**src/rtl/sha_msg_sched.sv**
```systemverilog
// SHA-2 message-schedule generator: takes 16 message words, emits W[0..ROUNDS-1]
// through a registered valid/ready port with round index and last flag.
module sha_msg_sched #(
  parameter int WORD_W = 32,
  parameter int ROUNDS = 64
) (
  input  logic              clk_i,
  input  logic              rst_ni,
  input  logic              start_i,
  input  logic              m_valid_i,
  output logic              m_ready_o,
  input  logic [WORD_W-1:0] m_data_i,
  output logic              w_valid_o,
  input  logic              w_ready_i,
  output logic [WORD_W-1:0] w_data_o,
  output logic [6:0]        w_round_o,
  output logic              w_last_o,
  output logic              busy_o
);

  typedef enum logic [1:0] {
    IDLE   = 2'd0,
    LOAD   = 2'd1,
    EXPAND = 2'd2
  } state_e;

  localparam int S0A = (WORD_W == 64) ? 1  : 7;
  localparam int S0B = (WORD_W == 64) ? 8  : 18;
  localparam int S0C = (WORD_W == 64) ? 7  : 3;
  localparam int S1A = (WORD_W == 64) ? 19 : 17;
  localparam int S1B = (WORD_W == 64) ? 61 : 19;
  localparam int S1C = (WORD_W == 64) ? 6  : 10;
  localparam logic [6:0] LAST_RND = 7'(ROUNDS - 1);

  function automatic logic [WORD_W-1:0] rotr(input logic [WORD_W-1:0] x, input int unsigned n);
    return (x >> n) | (x << (WORD_W - n));
  endfunction

  function automatic logic [WORD_W-1:0] sig0(input logic [WORD_W-1:0] x);
    return rotr(x, S0A) ^ rotr(x, S0B) ^ (x >> S0C);
  endfunction

  function automatic logic [WORD_W-1:0] sig1(input logic [WORD_W-1:0] x);
    return rotr(x, S1A) ^ rotr(x, S1B) ^ (x >> S1C);
  endfunction

  state_e            state_q, state_d;
  logic [6:0]        cnt_q, cnt_d;
  logic [WORD_W-1:0] win_q [16];
  logic              w_valid_q, w_valid_d;
  logic [WORD_W-1:0] w_data_q, w_data_d;
  logic [6:0]        w_round_q, w_round_d;
  logic              w_last_q, w_last_d;

  logic              out_free_s;
  logic              load_acc_s;
  logic              exp_go_s;
  logic              push_s;
  logic              at_last_s;
  logic [WORD_W-1:0] exp_word_s;
  logic [WORD_W-1:0] push_word_s;

  // win_q[0] is W[t-1], win_q[15] is W[t-16]
  assign exp_word_s  = sig1(win_q[1]) + win_q[6] + sig0(win_q[14]) + win_q[15];
  assign out_free_s  = !w_valid_q || w_ready_i;
  assign load_acc_s  = (state_q == LOAD) && m_valid_i && out_free_s;
  assign exp_go_s    = (state_q == EXPAND) && out_free_s;
  assign push_s      = load_acc_s || exp_go_s;
  assign push_word_s = (state_q == LOAD) ? m_data_i : exp_word_s;
  assign at_last_s   = (cnt_q == LAST_RND);

  assign m_ready_o = (state_q == LOAD) && out_free_s;
  assign busy_o    = (state_q != IDLE);
  assign w_valid_o = w_valid_q;
  assign w_data_o  = w_data_q;
  assign w_round_o = w_round_q;
  assign w_last_o  = w_last_q;

  always_comb begin
    state_d = state_q;
    cnt_d   = cnt_q;
    case (state_q)
      IDLE: begin
        if (start_i) begin
          state_d = LOAD;
          cnt_d   = 7'd0;
        end else begin
          state_d = IDLE;
        end
      end
      LOAD: begin
        if (load_acc_s) begin
          cnt_d   = cnt_q + 7'd1;
          state_d = (cnt_q == 7'd15) ? EXPAND : LOAD;
        end else begin
          state_d = LOAD;
        end
      end
      EXPAND: begin
        if (exp_go_s) begin
          cnt_d   = cnt_q + 7'd1;
          state_d = at_last_s ? IDLE : EXPAND;
        end else begin
          state_d = EXPAND;
        end
      end
      default: begin
        state_d = IDLE;
        cnt_d   = 7'd0;
      end
    endcase
  end

  always_comb begin
    w_valid_d = w_valid_q;
    w_data_d  = w_data_q;
    w_round_d = w_round_q;
    w_last_d  = w_last_q;
    if (push_s) begin
      w_valid_d = 1'b1;
      w_data_d  = push_word_s;
      w_round_d = cnt_q;
      w_last_d  = at_last_s;
    end else if (w_ready_i) begin
      w_valid_d = 1'b0;
    end else begin
      w_valid_d = w_valid_q;
    end
  end

  always_ff @(posedge clk_i or negedge rst_ni) begin
    if (!rst_ni) begin
      state_q   <= IDLE;
      cnt_q     <= 7'd0;
      w_valid_q <= 1'b0;
      w_data_q  <= '0;
      w_round_q <= 7'd0;
      w_last_q  <= 1'b0;
    end else begin
      state_q   <= state_d;
      cnt_q     <= cnt_d;
      w_valid_q <= w_valid_d;
      w_data_q  <= w_data_d;
      w_round_q <= w_round_d;
      w_last_q  <= w_last_d;
    end
  end

  // Not cleared between blocks: LOAD overwrites all 16 entries.
  always_ff @(posedge clk_i or negedge rst_ni) begin
    if (!rst_ni) begin
      win_q <= '{default: '0};
    end else if (push_s) begin
      win_q[0] <= push_word_s;
      for (int i = 1; i < 16; i++) begin
        win_q[i] <= win_q[i-1];
      end
    end
  end

endmodule

```
**config.mk**
```make
export PLATFORM = ihp-sg13g2
export DESIGN_NAME = sha_msg_sched
export DESIGN_NICKNAME = d
export VERILOG_FILES = /design/src/rtl/sha_msg_sched.sv
export SDC_FILE = /design/constraint.sdc
export NUM_CORES = 1
export LEC_CHECK = 0
export BUFFER_PORTS_ARGS = -buffer_cell sg13g2_buf_2
export CAP_MARGIN = 20
export CORE_AREA = 20 20 421 424
export DETAILED_ROUTE_END_ITERATION = 6
export DIE_AREA = 0 0 441 444
export GPL_ROUTABILITY_DRIVEN = 0
export PLACE_DENSITY_LB_ADDON = 0.12
export SYNTH_ARGS = -nofsm -noshare
export SYNTH_HDL_FRONTEND = slang
export SYNTH_SLANG_ARGS = --single-unit
```
**constraint.sdc**
```tcl
create_clock -name clk_i -period 7.65 [get_ports clk_i]
set_input_delay 1.53 -clock clk_i [delete_from_list [all_inputs] [get_ports clk_i]]
set_output_delay 1.53 -clock clk_i [all_outputs]
set_load 0.005 [all_outputs]
```
==> summary.md, run 1 <==
| Metric | Value |
|---|---|
| Iter 0 DRT Violations | 517 |
| Final Skew | 46.2 ps |
| Multi-input logic area | 19500 µm² |
| Crit. Startpoint | win_q[468]$_DFFE_PN0P_ |
| Antenna Nets Post-Route | 0 |
| Area Growth Syn to Fin | 9.11% |
| CTS resizes | 0 |
| Post-synthesis sequential area ratio | 54.4% |
| CTS max path bufs | 3 |
| Total CTS buffers | 84 |
| Crit-path max FO | 7 |
| Most common cell in the netlist | dfrbpq_1 |
| Outcome | complete, but fails checks |
| Largest net degree at the start of global routing | 17 |
| Syn_nets | 2352 |
| Post-CTS setup buffers | 0 |
| Synth Instances | 2315 |
| RSZ-0062 raised after global routing | no |
| Drt drc | 0 |
| Mapped Area | roughly 48000 µm² |
| Max Clk Rate | between 200 and 300 MHz |
| Vias after detailed routing | 16.1k |
| # fillers | 10.1k |
| Final hold viol count | 0 |
| Max-slew violations | 0 |
| Clock transition at path regs | about 30 ps |
| Startpoint Class | flop |
| End point of the critical path | w_data_o[27]$_DFFE_PN0P_ |
| CTS tree | done |
| Crit Path Category | reg -> reg |
| Die W | 441 µm |
| Unique cell type count in the Yosys netlist | 34 |
| Core area | 161000 µm² |
| Setup tns final | 0 ps |
| Vias/cell | 6.70 |
| Hold WC Path Type | reg -> reg |
| Syn Area/Cell | 20.6 µm² |
| Sink Count | 530 |
| Port bufs | 79 |
| Final nets | 2430 |
| R2R depth | 16 |
| FF-to-FF End | w_data_o[27]$_DFFE_PN0P_ |
| Inserted Diodes | 0 |
| Failing checks | fanout limit |
| Worst-Margin Slew | 543 ps |
| TritonRoute pass-1 iters | 5 |
| Post-Route WL | 95200 µm |
| Full die area | roughly 200000 µm² |
| # Taps | 0 |
| Worst skew pair latency | roughly 370 ps |
| Post-CTS Hold Fix Bufs | 0 |
| Yosys top cell area share | a little over half |
| Reg-to-Reg Start | win_q[468]$_DFFE_PN0P_ |
| Final Setup Violations | 0 |
| FP Rows | approximately 110 |
| Initial antenna violation count | 1 |
| Yosys warns | 1 |
| Gr usage total | roughly 6.3% |
| Total grt overflow | 0 |
| Vias in the first global route | ~17k |
| Max cap viols | 0 |
| Largest cells by area after synthesis | dfrbpq_1 54%, mux2_1 19%, xnor2_1 6.5%, buf_1 3.8%, xor2_1 2.5% |
| Root Driver | buf_16 |
| Top_reg_cell synth | dfrbpq_1 |
| Fin crit share | 49.7% |
| #FFs+latches synth | 530 |
| Max-fanout violation count | 1 |
| Clock period minus worst slack | around 3800 ps |
| Share of cells above drive strength 1 | 7.78% |
| Starting Density | 29.7% |
| Die Ht | 444 µm |
| I/O pins | 80 |
| Worst setup EP type | flop |
| First-pass GRT wire length | 139000 µm |
| R2R setup slack | 3850 ps |
| Avg WL per Cell | between 30 and 40 µm |
| Crit path DAT | 4010 ps |
| Post-synth top area cell | dfrbpq_1 |
| Relative slew slack | 78.4% |
| H-tree depth | 4 |
| Register area | ~26000 µm² |
| CP required | 7860 ps |
| Commonest cells post-synth | 530 x dfrbpq_1, 492 x mux2_1, 247 x buf_1 |
| DP HPWL | roughly 74000 µm |
[layout by cell type, fill, tap and decap left out, types with 22 or more instances in the layout]
| master | instances |
|---|---|
| nand3_1 | 22 |
| a21oi_1 | 95 |
| nor2_1 | 113 |
| buf_2 | 80 |
| o21ai_1 | 117 |
| dfrbpq_1 | 530 |
| nand2_1 | 124 |
| nand2b_1 | 27 |
| buf_16 | 98 |
| or2_1 | 29 |
| a21o_1 | 23 |
| inv_1 | 28 |
| mux2_1 | 492 |
| xnor2_1 | 213 |
| xor2_1 | 83 |
| and2_1 | 28 |
| buf_1 | 187 |
[per-layer routing]
layer | share of wire [%] | up-vias | GRT usage [%] | wire [µm]
Metal1 | - | 8363 | - | -
Metal4 | 2.2 | 4 | 0.288 | 2110
Metal5 | 0.016 | - | 0 | 15
Metal2 | 50 | 7563 | 14.6 | 48000
Metal3 | 47 | 184 | 10.8 | 45100
[critical path, cell delays in order (launching register included)]
cell and delay, ps:
dfrbpq_1 290, xor2_1 180, xnor2_1 250, xnor2_1 210, a221oi_1 270, nor3_1 90
or4_1 170, a221oi_1 370, a21o_2 250, a22oi_1 180, o21ai_1 420, a221oi_1 260
nor3_2 280, nor3_1 80, nand2b_1 110, nor4_2 150, o21ai_1 80
[state kept, by name, indices dropped and copies added (netlist names)]
name and flops:
cnt_q 7, w_last_o 1, w_round_o 7, state_q 2, w_data_o 32, w_valid_o 1, win_q 480
[cell families (layout without fill, tap and decap cells)]
group | Yosys count | after routing | synth area share, %
AOI/OAI and AO/OA | 275 | 275 | 5.72
xor gates and xnor gates | 296 | 296 | 8.99
buffers and inverters | 303 | 393 | 4.87
DFF | 530 | 530 | 54.4
muxes | 492 | 492 | 18.7
and+or+nand+nor | 419 | 419 | 7.37
[final cells by class]
| type | instances | area share (%) |
|---|---|---|
| inverter | 28 | 0.292 |
| multi-input combinational | 1482 | 37.4 |
| sequential | 530 | 49.8 |
| clock buffer | 98 | 8.53 |
| timing repair buffer | 267 | 4.00 |
[through the flow]
stage | setup slack [ps] | hold slack (ps) | std cells | utilization (%) | area (µm²)
final | 3850 | 295 | 2405 | 32.5 | 52100
after floorplan | 4400 | 263 | 2315 | - | 47800
after global placement | 3760 | 289 | 2307 | 29.7 | 47700
after detailed placement | 3660 | 297 | 2307 | 29.7 | 47700
after global routing | 3360 | 232 | 2405 | 32.5 | 52100
after CTS | 3850 | 250 | 2405 | 32.5 | 52100
[worst min path at each step]
| stage | start | endpoint | slack (ps) | cells after the start |
|---|---|---|---|---|
| CTS | win_q[152]$_DFFE_PN0P_ | win_q[120]$_DFFE_PN0P_ | 250 | 1 |
| global placement | w_data_o[8]$_DFFE_PN0P_ | w_data_o[8]$_DFFE_PN0P_ | 290 | 2 |
| floorplan | win_q[82]$_DFFE_PN0P_ | win_q[50]$_DFFE_PN0P_ | 260 | 2 |
| finish | win_q[340]$_DFFE_PN0P_ | win_q[308]$_DFFE_PN0P_ | 300 | 1 |
| global route | win_q[340]$_DFFE_PN0P_ | win_q[308]$_DFFE_PN0P_ | 230 | 1 |
| detailed placement | w_data_o[4]$_DFFE_PN0P_ | w_data_o[4]$_DFFE_PN0P_ | 300 | 2 |
Power of run 1 is left out: the tool's default activity adds up to more than one toggle a clock period on the data nets, which glitch-free logic cannot reach.
==> run 2: changes to the inputs <==
--- a/config.mk
+++ b/config.mk
@@ -5,11 +5,12 @@
 export SDC_FILE = /design/constraint.sdc
 export NUM_CORES = 1
 export LEC_CHECK = 0
+export ABC_AREA = 1
 export BUFFER_PORTS_ARGS = -buffer_cell sg13g2_buf_2
 export CAP_MARGIN = 20
-export CORE_AREA = 20 20 421 424
+export CORE_AREA = 20 20 412 415
 export DETAILED_ROUTE_END_ITERATION = 6
-export DIE_AREA = 0 0 441 444
+export DIE_AREA = 0 0 432 435
 export GPL_ROUTABILITY_DRIVEN = 0
 export PLACE_DENSITY_LB_ADDON = 0.12
 export SYNTH_ARGS = -nofsm -noshare
==> constraint.sdc (replaced) <==
create_clock -name clk_i -period 3.8 [get_ports clk_i]
set_input_delay 0.76 -clock clk_i [delete_from_list [all_inputs] [get_ports clk_i]]
set_output_delay 0.76 -clock clk_i [all_outputs]
set_load 0.005 [all_outputs]
==> run 2 against run 1 <==
The run still ends with fanout limit unresolved; die area shrank 4.0%; global-route usage is essentially flat; sequential share of layout area grew 1.2 points; critical path type unchanged; critical endpoint is now w_data_o[31]$_DFFE_PN0P_; highest routed layer is now Metal4.
==> summary.md, run 2 <==
| Metric | Value |
|---|---|
| Post-route Metal2 wirelength | 48000 µm (about the same) |
| Iter 0 DRT Violations | 572 (+11%) |
| Die W | 432 µm (-2.0%) |
| Setup tns final | 0 ps (unchanged) |
| Max-fanout violation count | 1 (unchanged) |
| Port bufs | 79 (unchanged) |
| Antenna Nets Post-Route | 0 (unchanged) |
| Leading cell type in the layout, fill and taps excluded | dfrbpq_1 |
| Syn Area/Cell | 19.2 µm² (-6.9%) |
| CP required | 4040 ps (-3820 ps) |
| # fillers | 9609 (-4.6%) |
| Largest cells by area after synthesis | dfrbpq_1 57%, mux2_1 12%, xnor2_1 4.8%, o21ai_1 4.1%, nand2_1 3.3% |
| Mapped Area | 45700 µm² (-4.4%) |
| Root Driver | buf_16 |
| Compound-Gate Fraction of Synth Area | 7.05% (+1.3 points) |
| CP delay by family, top | simple AND/OR/NAND/NOR gates |
| Most frequent cells in the layout | 530 x dfrbpq_1, 301 x mux2_1, 223 x buf_1 |
| Final Skew | 28.5 ps (-17.8 ps) |
| Max-slew violations | 0 (unchanged) |
| #FFs+latches synth | 530 (unchanged) |
| Crit-path max FO | 5 (-2) |
| Worst-Margin Slew | 381 ps (-162 ps) |
| Starting Density | 29.9% (+0.20 points) |
| Vias after detailed routing | 16.2k (+0.76%) |
| Clock transition at path regs | 20 ps (about the same) |
| First-pass GRT wire length | 135000 µm (-3.5%) |
| WL Metal4 | 1120 µm (-47%) |
| CTS resizes | 0 (unchanged) |
| Max reg flops | 480 (unchanged) |
| Post-CTS setup buffers | 0 (unchanged) |
| Max cap viols | 0 (unchanged) |
| Total CTS buffers | 84 (unchanged) |
| Yosys warns | 1 (unchanged) |
| Inserted Diodes | 0 (unchanged) |
| Post-CTS Hold Fix Bufs | 0 (unchanged) |
| Util after Layout | 33.3% (+0.89 points) |
| Worst setup EP type | flop |
| Die Ht | 435 µm (-2.0%) |
| Clock period minus worst slack | 3050 ps (-746 ps) |
| Metal3 wire length | 42400 µm (-6.0%) |
| # Taps | 0 (unchanged) |
| Relative slew slack | 84.8% (+6.4 points) |
| Critical path's most frequent cell | nand2_2 |
| Syn_nets | 2414 (+2.6%) |
| Share of cells above drive strength 1 | 10.1% (+2.3 points) |
| Post-Route WL | 91500 µm (-3.9%) |
| Post-synthesis mux area share | 12.0% (-6.7 points) |
| H-tree depth | 4 (unchanged) |
| Most common cell in the netlist | dfrbpq_1 |
| Core area | 152000 µm² (-5.0%) |
| Avg WL per Cell | 35.3 µm (-11%) |
| Sink Count | 530 (unchanged) |
| Max Clk Rate | 327 MHz (+24%) |
| Worst skew pair latency | 360 ps (about the same) |
| Fin crit share | 80.4% (+31 points) |
| Synth Instances | 2377 (+2.7%) |
| CTS tree | done |
| Total grt overflow | 0 (unchanged) |
| Unique cell type count in the Yosys netlist | 31 (-8.8%) |
| Vias/cell | 6.26 (-6.6%) |
| Failing checks | fanout limit |
| DP HPWL | 72700 µm (-2.3%) |
| TritonRoute pass-1 iters | 4 (-1) |
| Simple-Gate Fraction of Synth Area | 10.1% (+2.8 points) |
| Crit path largest cell delay | 280 ps (-140 ps) |
| I/O pins | 80 (unchanged) |
| Final hold viol count | 0 (unchanged) |
| Startpoint Class | flop |
| Commonest cells post-synth | 530 x dfrbpq_1, 301 x mux2_1, 207 x nand2_1 |
| FP Rows | 103 (-2.8%) |
| Vias in the first global route | 17.7k (+2.0%) |
| Drt drc | 0 (unchanged) |
| Register with the most flip-flops | win_q |
| XOR/XNOR share of the synthesized area | 7.91% (-1.1 points) |
| Final Setup Violations | 0 (unchanged) |
| Largest family of logic cells by synthesized area | multiplexers |
| RSZ-0062 raised after global routing | no |
| CP max-delay cell | dfrbpq_1 |
| Hold WC Path Type | reg -> reg |
| Area Growth Syn to Fin | 11.4% |
| CTS max path bufs | 3 (unchanged) |
| Top_reg_cell synth | dfrbpq_1 |
| Final nets | 2620 (+7.8%) |
| Initial antenna violation count | 0 (-1) |
| Full die area | 188000 µm² (-4.0%) |
| Outcome | complete, but fails checks |
| Gr usage total | 6.31% (-0.013 points) |
| CP bufs+invs | 0 (unchanged) |
| Post-synthesis sequential area ratio | 56.9% (+2.5 points) |
| Crit path DAT | 3290 ps (-720 ps) |
| Crit Path Category | reg -> reg |
| Largest net degree at the start of global routing | 17 (unchanged) |
| Yosys top cell area share | 56.9% (+2.5 points) |
| Post-synth top area cell | dfrbpq_1 |
==> run 2: per-stage QoR <==
step / cells / hold slack, ps / area (µm²) / setup WS (ps)
3_5_place_dp: 2497 / 284 / 46400 / 717
5_1_grt: 2595 / 297 / 50900 / 461
6_report: 2595 / 288 / 50900 / 746
3_3_place_gp: 2497 / 280 / 46400 / 728
2_1_floorplan: 2377 / 268 / 45700 / 1160
4_1_cts: 2595 / 207 / 50900 / 773
==> run 2: cell families after synthesis <==
kind of cell	count (synthesis)
buf+inv	385
mux	302
xor+xnor	249
simple gates	557
compound gates	354
flops	530
==> run 2: final cells by class <==
type | count | area [µm²] | area share, %
Clock buffer | 98 | 4450 | 8.74
Inverter | 197 | 1080 | 2.13
Multi-Input combinational cell | 1462 | 16900 | 33.3
Sequential cell | 530 | 26000 | 51.1
Timing Repair Buffer | 308 | 2410 | 4.75
==> run 2: final timing paths <==
| path | end | depth (start not counted) | start | slack, ps |
|---|---|---|---|---|
| max | w_data_o[31]$_DFFE_PN0P_ | 36 | win_q[471]$_DFFE_PN0P_ | 750 |
| min in group asynchronous | win_q[355]$_DFFE_PN0P_ | 1 | rst_ni | 780 |
| min reg2reg | win_q[201]$_DFFE_PN0P_ | 2 | win_q[201]$_DFFE_PN0P_ | 290 |
| min | win_q[201]$_DFFE_PN0P_ | 2 | win_q[201]$_DFFE_PN0P_ | 290 |
| max reg2reg | w_data_o[31]$_DFFE_PN0P_ | 36 | win_q[471]$_DFFE_PN0P_ | 750 |
| max in group asynchronous | win_q[253]$_DFFE_PN0P_ | 6 | rst_ni | 2040 |
==> run 2: tightest hold or removal path: stages (launching register included) <==
cell,delay [ps]
dfrbpq_1,170
nand2_1,40
o21ai_1,40
==> run 2: routing by layer <==
metal	vias up	global-route usage, %	share of wire (%)
Metal5	-	0	0
Metal3	118	10.6	46
Metal4	0	0.0378	1.2
Metal2	7575	15.0	52
Metal1	8543	-	-
Power of run 2 is left out for the same reason.
==> run 3: changes to the inputs <==
--- a/config.mk
+++ b/config.mk
@@ -5,12 +5,12 @@
 export SDC_FILE = /design/constraint.sdc
 export NUM_CORES = 1
 export LEC_CHECK = 0
-export ABC_AREA = 1
+export ABC_AREA = 0
 export BUFFER_PORTS_ARGS = -buffer_cell sg13g2_buf_2
 export CAP_MARGIN = 20
-export CORE_AREA = 20 20 412 415
+export CORE_AREA = 20 20 421 424
 export DETAILED_ROUTE_END_ITERATION = 6
-export DIE_AREA = 0 0 432 435
+export DIE_AREA = 0 0 441 444
 export GPL_ROUTABILITY_DRIVEN = 0
 export PLACE_DENSITY_LB_ADDON = 0.12
 export SYNTH_ARGS = -nofsm -noshare
==> constraint.sdc (replaced) <==
create_clock -name clk_i -period 2.7 [get_ports clk_i]
set_input_delay 0.54 -clock clk_i [delete_from_list [all_inputs] [get_ports clk_i]]
set_output_delay 0.54 -clock clk_i [all_outputs]
set_load 0.005 [all_outputs]
==> run 3 against run 2 <==
Critical endpoint unchanged; count of clock-buffer cells in the layout did not move; critical path type unchanged; via count rose by 8.9%; critical path depth fell by 15; cell area rose by 10%; clock skew rose by 21 ps; die area rose by 4.2%; wire length rose by 13%; the run ends with fanout limit, setup timing unresolved; final cell count rose by 9.1%; global-route usage rose by 0.56 points; sequential share of layout area fell by 4.8 points; core utilization rose by 1.6 points; highest routed layer is now Metal5.
==> summary.md, run 3 (synthesis gave the netlist of run 1 again) <==
| Metric | Value |
|---|---|
| PnR worst setup slack | -209 ps (-954 ps) |
| FP Rows | 106 (+2.9%) |
| Iter 0 DRT Violations | 659 (+15%) |
| Pre-CTS WS | -379 ps (-1100 ps) |
| Crit Path Category | reg -> reg |
| Total CTS buffers | 84 (unchanged) |
| RSZ-0062 raised after global routing | yes |
| Outcome | complete, but fails checks |
| Sink Count | 530 (unchanged) |
| First-pass GRT wire length | 152000 µm (+13%) |
| Most frequent cells in the layout | 524 x dfrbpq_1, 492 x mux2_1, 488 x buf_1 |
| Crit. Startpoint | win_q[471]$_DFFE_PN0P_ |
| FF-to-FF End | w_data_o[31]$_DFFE_PN0P_ |
| DP HPWL | 82000 µm (+13%) |
| Max reg flops | 480 (unchanged) |
| # fillers | 9937 (+3.4%) |
| Final nets | 2856 (+9.0%) |
| Reg-to-Reg Start | win_q[471]$_DFFE_PN0P_ |
| Share of cells above drive strength 1 | 12.2% (+2.2 points) |
| Startpoint Class | flop |
| H-tree depth | 4 (unchanged) |
| Multi-input logic area | 19600 µm² (+16%) |
| Initial antenna violation count | 0 (unchanged) |
| Total grt overflow | 0 (unchanged) |
| Max Clk Rate | 344 MHz (+5.0%) |
| Design area | 56200 µm² (+10%) |
| Final Skew | 49.1 ps (+20.6 ps) |
| Avg WL per Cell | 36.5 µm (+3.6%) |
| Gr usage total | 6.87% (+0.56 points) |
| Failing checks | fanout limit, setup timing |
| Largest net degree at the start of global routing | 17 (unchanged) |
| Max cap viols | 0 (unchanged) |
| Final hold viol count | 0 (unchanged) |
| Worst setup EP type | flop |
| Clock period minus worst slack | 2910 ps (-146 ps) |
| Inserted Diodes | 0 (unchanged) |
| Die Ht | 444 µm (+2.1%) |
| R2R setup slack | -210 ps (-950 ps) |
| TritonRoute pass-1 iters | 4 (unchanged) |
| CTS tree | done |
| Leading cell type in the layout, fill and taps excluded | dfrbpq_1 |
| # Taps | 0 (unchanged) |
| Relative slew slack | 79.5% (-5.4 points) |
| Root Driver | buf_16 |
| Drt drc | 0 (unchanged) |
| Vias in the first global route | 19.4k (+9.7%) |
| Final Setup Violations | 15 (+15) |
| Hold WC Path Type | reg -> reg |
| Worst skew pair latency | 370 ps (about the same) |
| Register area | 26000 µm² (about the same) |
| Vias/cell | 6.25 (-0.17%) |
| Final hold slack | 294 ps (+6.17 ps) |
| CTS max path bufs | 3 (unchanged) |
| Max-fanout violation count | 1 (unchanged) |
| Worst hold path startpoint | win_q[82]$_DFFE_PN0P_ |
| Crit path DAT | 3110 ps (-180 ps) |
| Worst-Margin Slew | 515 ps (+134 ps) |
| R2R depth | 21 (-42%) |
| Area Growth Syn to Fin | 17.6% |
| Worst hold stages | 2 (unchanged) |
| Antenna Nets Post-Route | 0 (unchanged) |
| WHS Endpoint | win_q[50]$_DFFE_PN0P_ |
| CP required | 2900 ps (-1140 ps) |
| Vias after detailed routing | 17.7k (+8.9%) |
| Crit-path max FO | 3 (-2) |
| I/O pins | 80 (unchanged) |
| Post-Route WL | 103000 µm (+13%) |
| Register with the most flip-flops | win_q |
| Fin crit share | 108% (+27 points) |
| Die W | 441 µm (+2.1%) |
| Placed cell area | 51200 µm² (+10%) |
| Max-slew violations | 0 (unchanged) |
| Core area | 161000 µm² (+5.3%) |
| Starting Density | 29.7% (-0.20 points) |
| Full die area | 196000 µm² (+4.2%) |
| Clock transition at path regs | 30 ps (about the same) |
| Port bufs | 79 (unchanged) |
==> run 3: layer usage <==
metal | global-route usage [%] | wire length (µm) | part of all wire (%) | up-vias
Metal1 | - | - | - | 9240
Metal2 | 15.9 | 53000 | 51 | 8239
Metal3 | 11.8 | 48700 | 47 | 201
Metal4 | 0.241 | 1660 | 1.6 | 2
Metal5 | 0 | 2 | 0.0019 | -
==> run 3: what timing repair did <==
action                     in CTS  in global routing
pin swaps                      42                 44
setup buffers                  30                 12
hold buffers                    0                  0
setup endpoints to repair      21                 23
resized for setup              27                 26
==> run 3: worst max-delay path by stage <==
| stage | endpoint | slack, ps |
|---|---|---|
| 2_1_floorplan | w_data_o[31]$_DFFE_PN0P_ | -3 |
| 3_3_place_gp | w_data_o[27]$_DFFE_PN0P_ | -350 |
| 3_5_place_dp | w_data_o[30]$_DFFE_PN0P_ | -380 |
| 4_1_cts | w_data_o[31]$_DFFE_PN0P_ | -140 |
| 5_1_grt | w_data_o[31]$_DFFE_PN0P_ | -590 |
| 6_report | w_data_o[31]$_DFFE_PN0P_ | -210 |
==> run 3: final cells by class <==
type,instances,share of cell area (%)
Sequential cell,530,46.2
Multi-Input combinational cell,1482,34.9
Clock buffer,98,7.91
Inverter,28,0.271
Timing Repair Buffer,693,10.6
==> run 3: worst max-delay path, cell delays in order (launching register included) <==
cell and delay, ps:
dfrbpq_2 200, xnor2_1 180, xnor2_1 140, buf_2 120, xnor2_1 130, buf_1 110
mux2_1 190, or2_1 140, a21oi_1 70, a221oi_1 110, a21o_2 180, a22oi_1 160
o21ai_1 100, buf_2 110, a221oi_1 160, buf_2 130, buf_1 80, nor4_2 30
o21ai_1 90, a221oi_1 100, xnor2_1 120, o21ai_1 80
==> run 3: per-stage QoR <==
step	TNS, ps	std cells	util [%]
6_report	-1790	2831	35.0
5_1_grt	-7650	2831	35.0
4_1_cts	-1150	2822	34.9
3_5_place_dp	-4950	2699	31.9
3_3_place_gp	-4510	2698	31.9
2_1_floorplan	-3.48	2315	-
Power of run 3 is left out for the same reason.
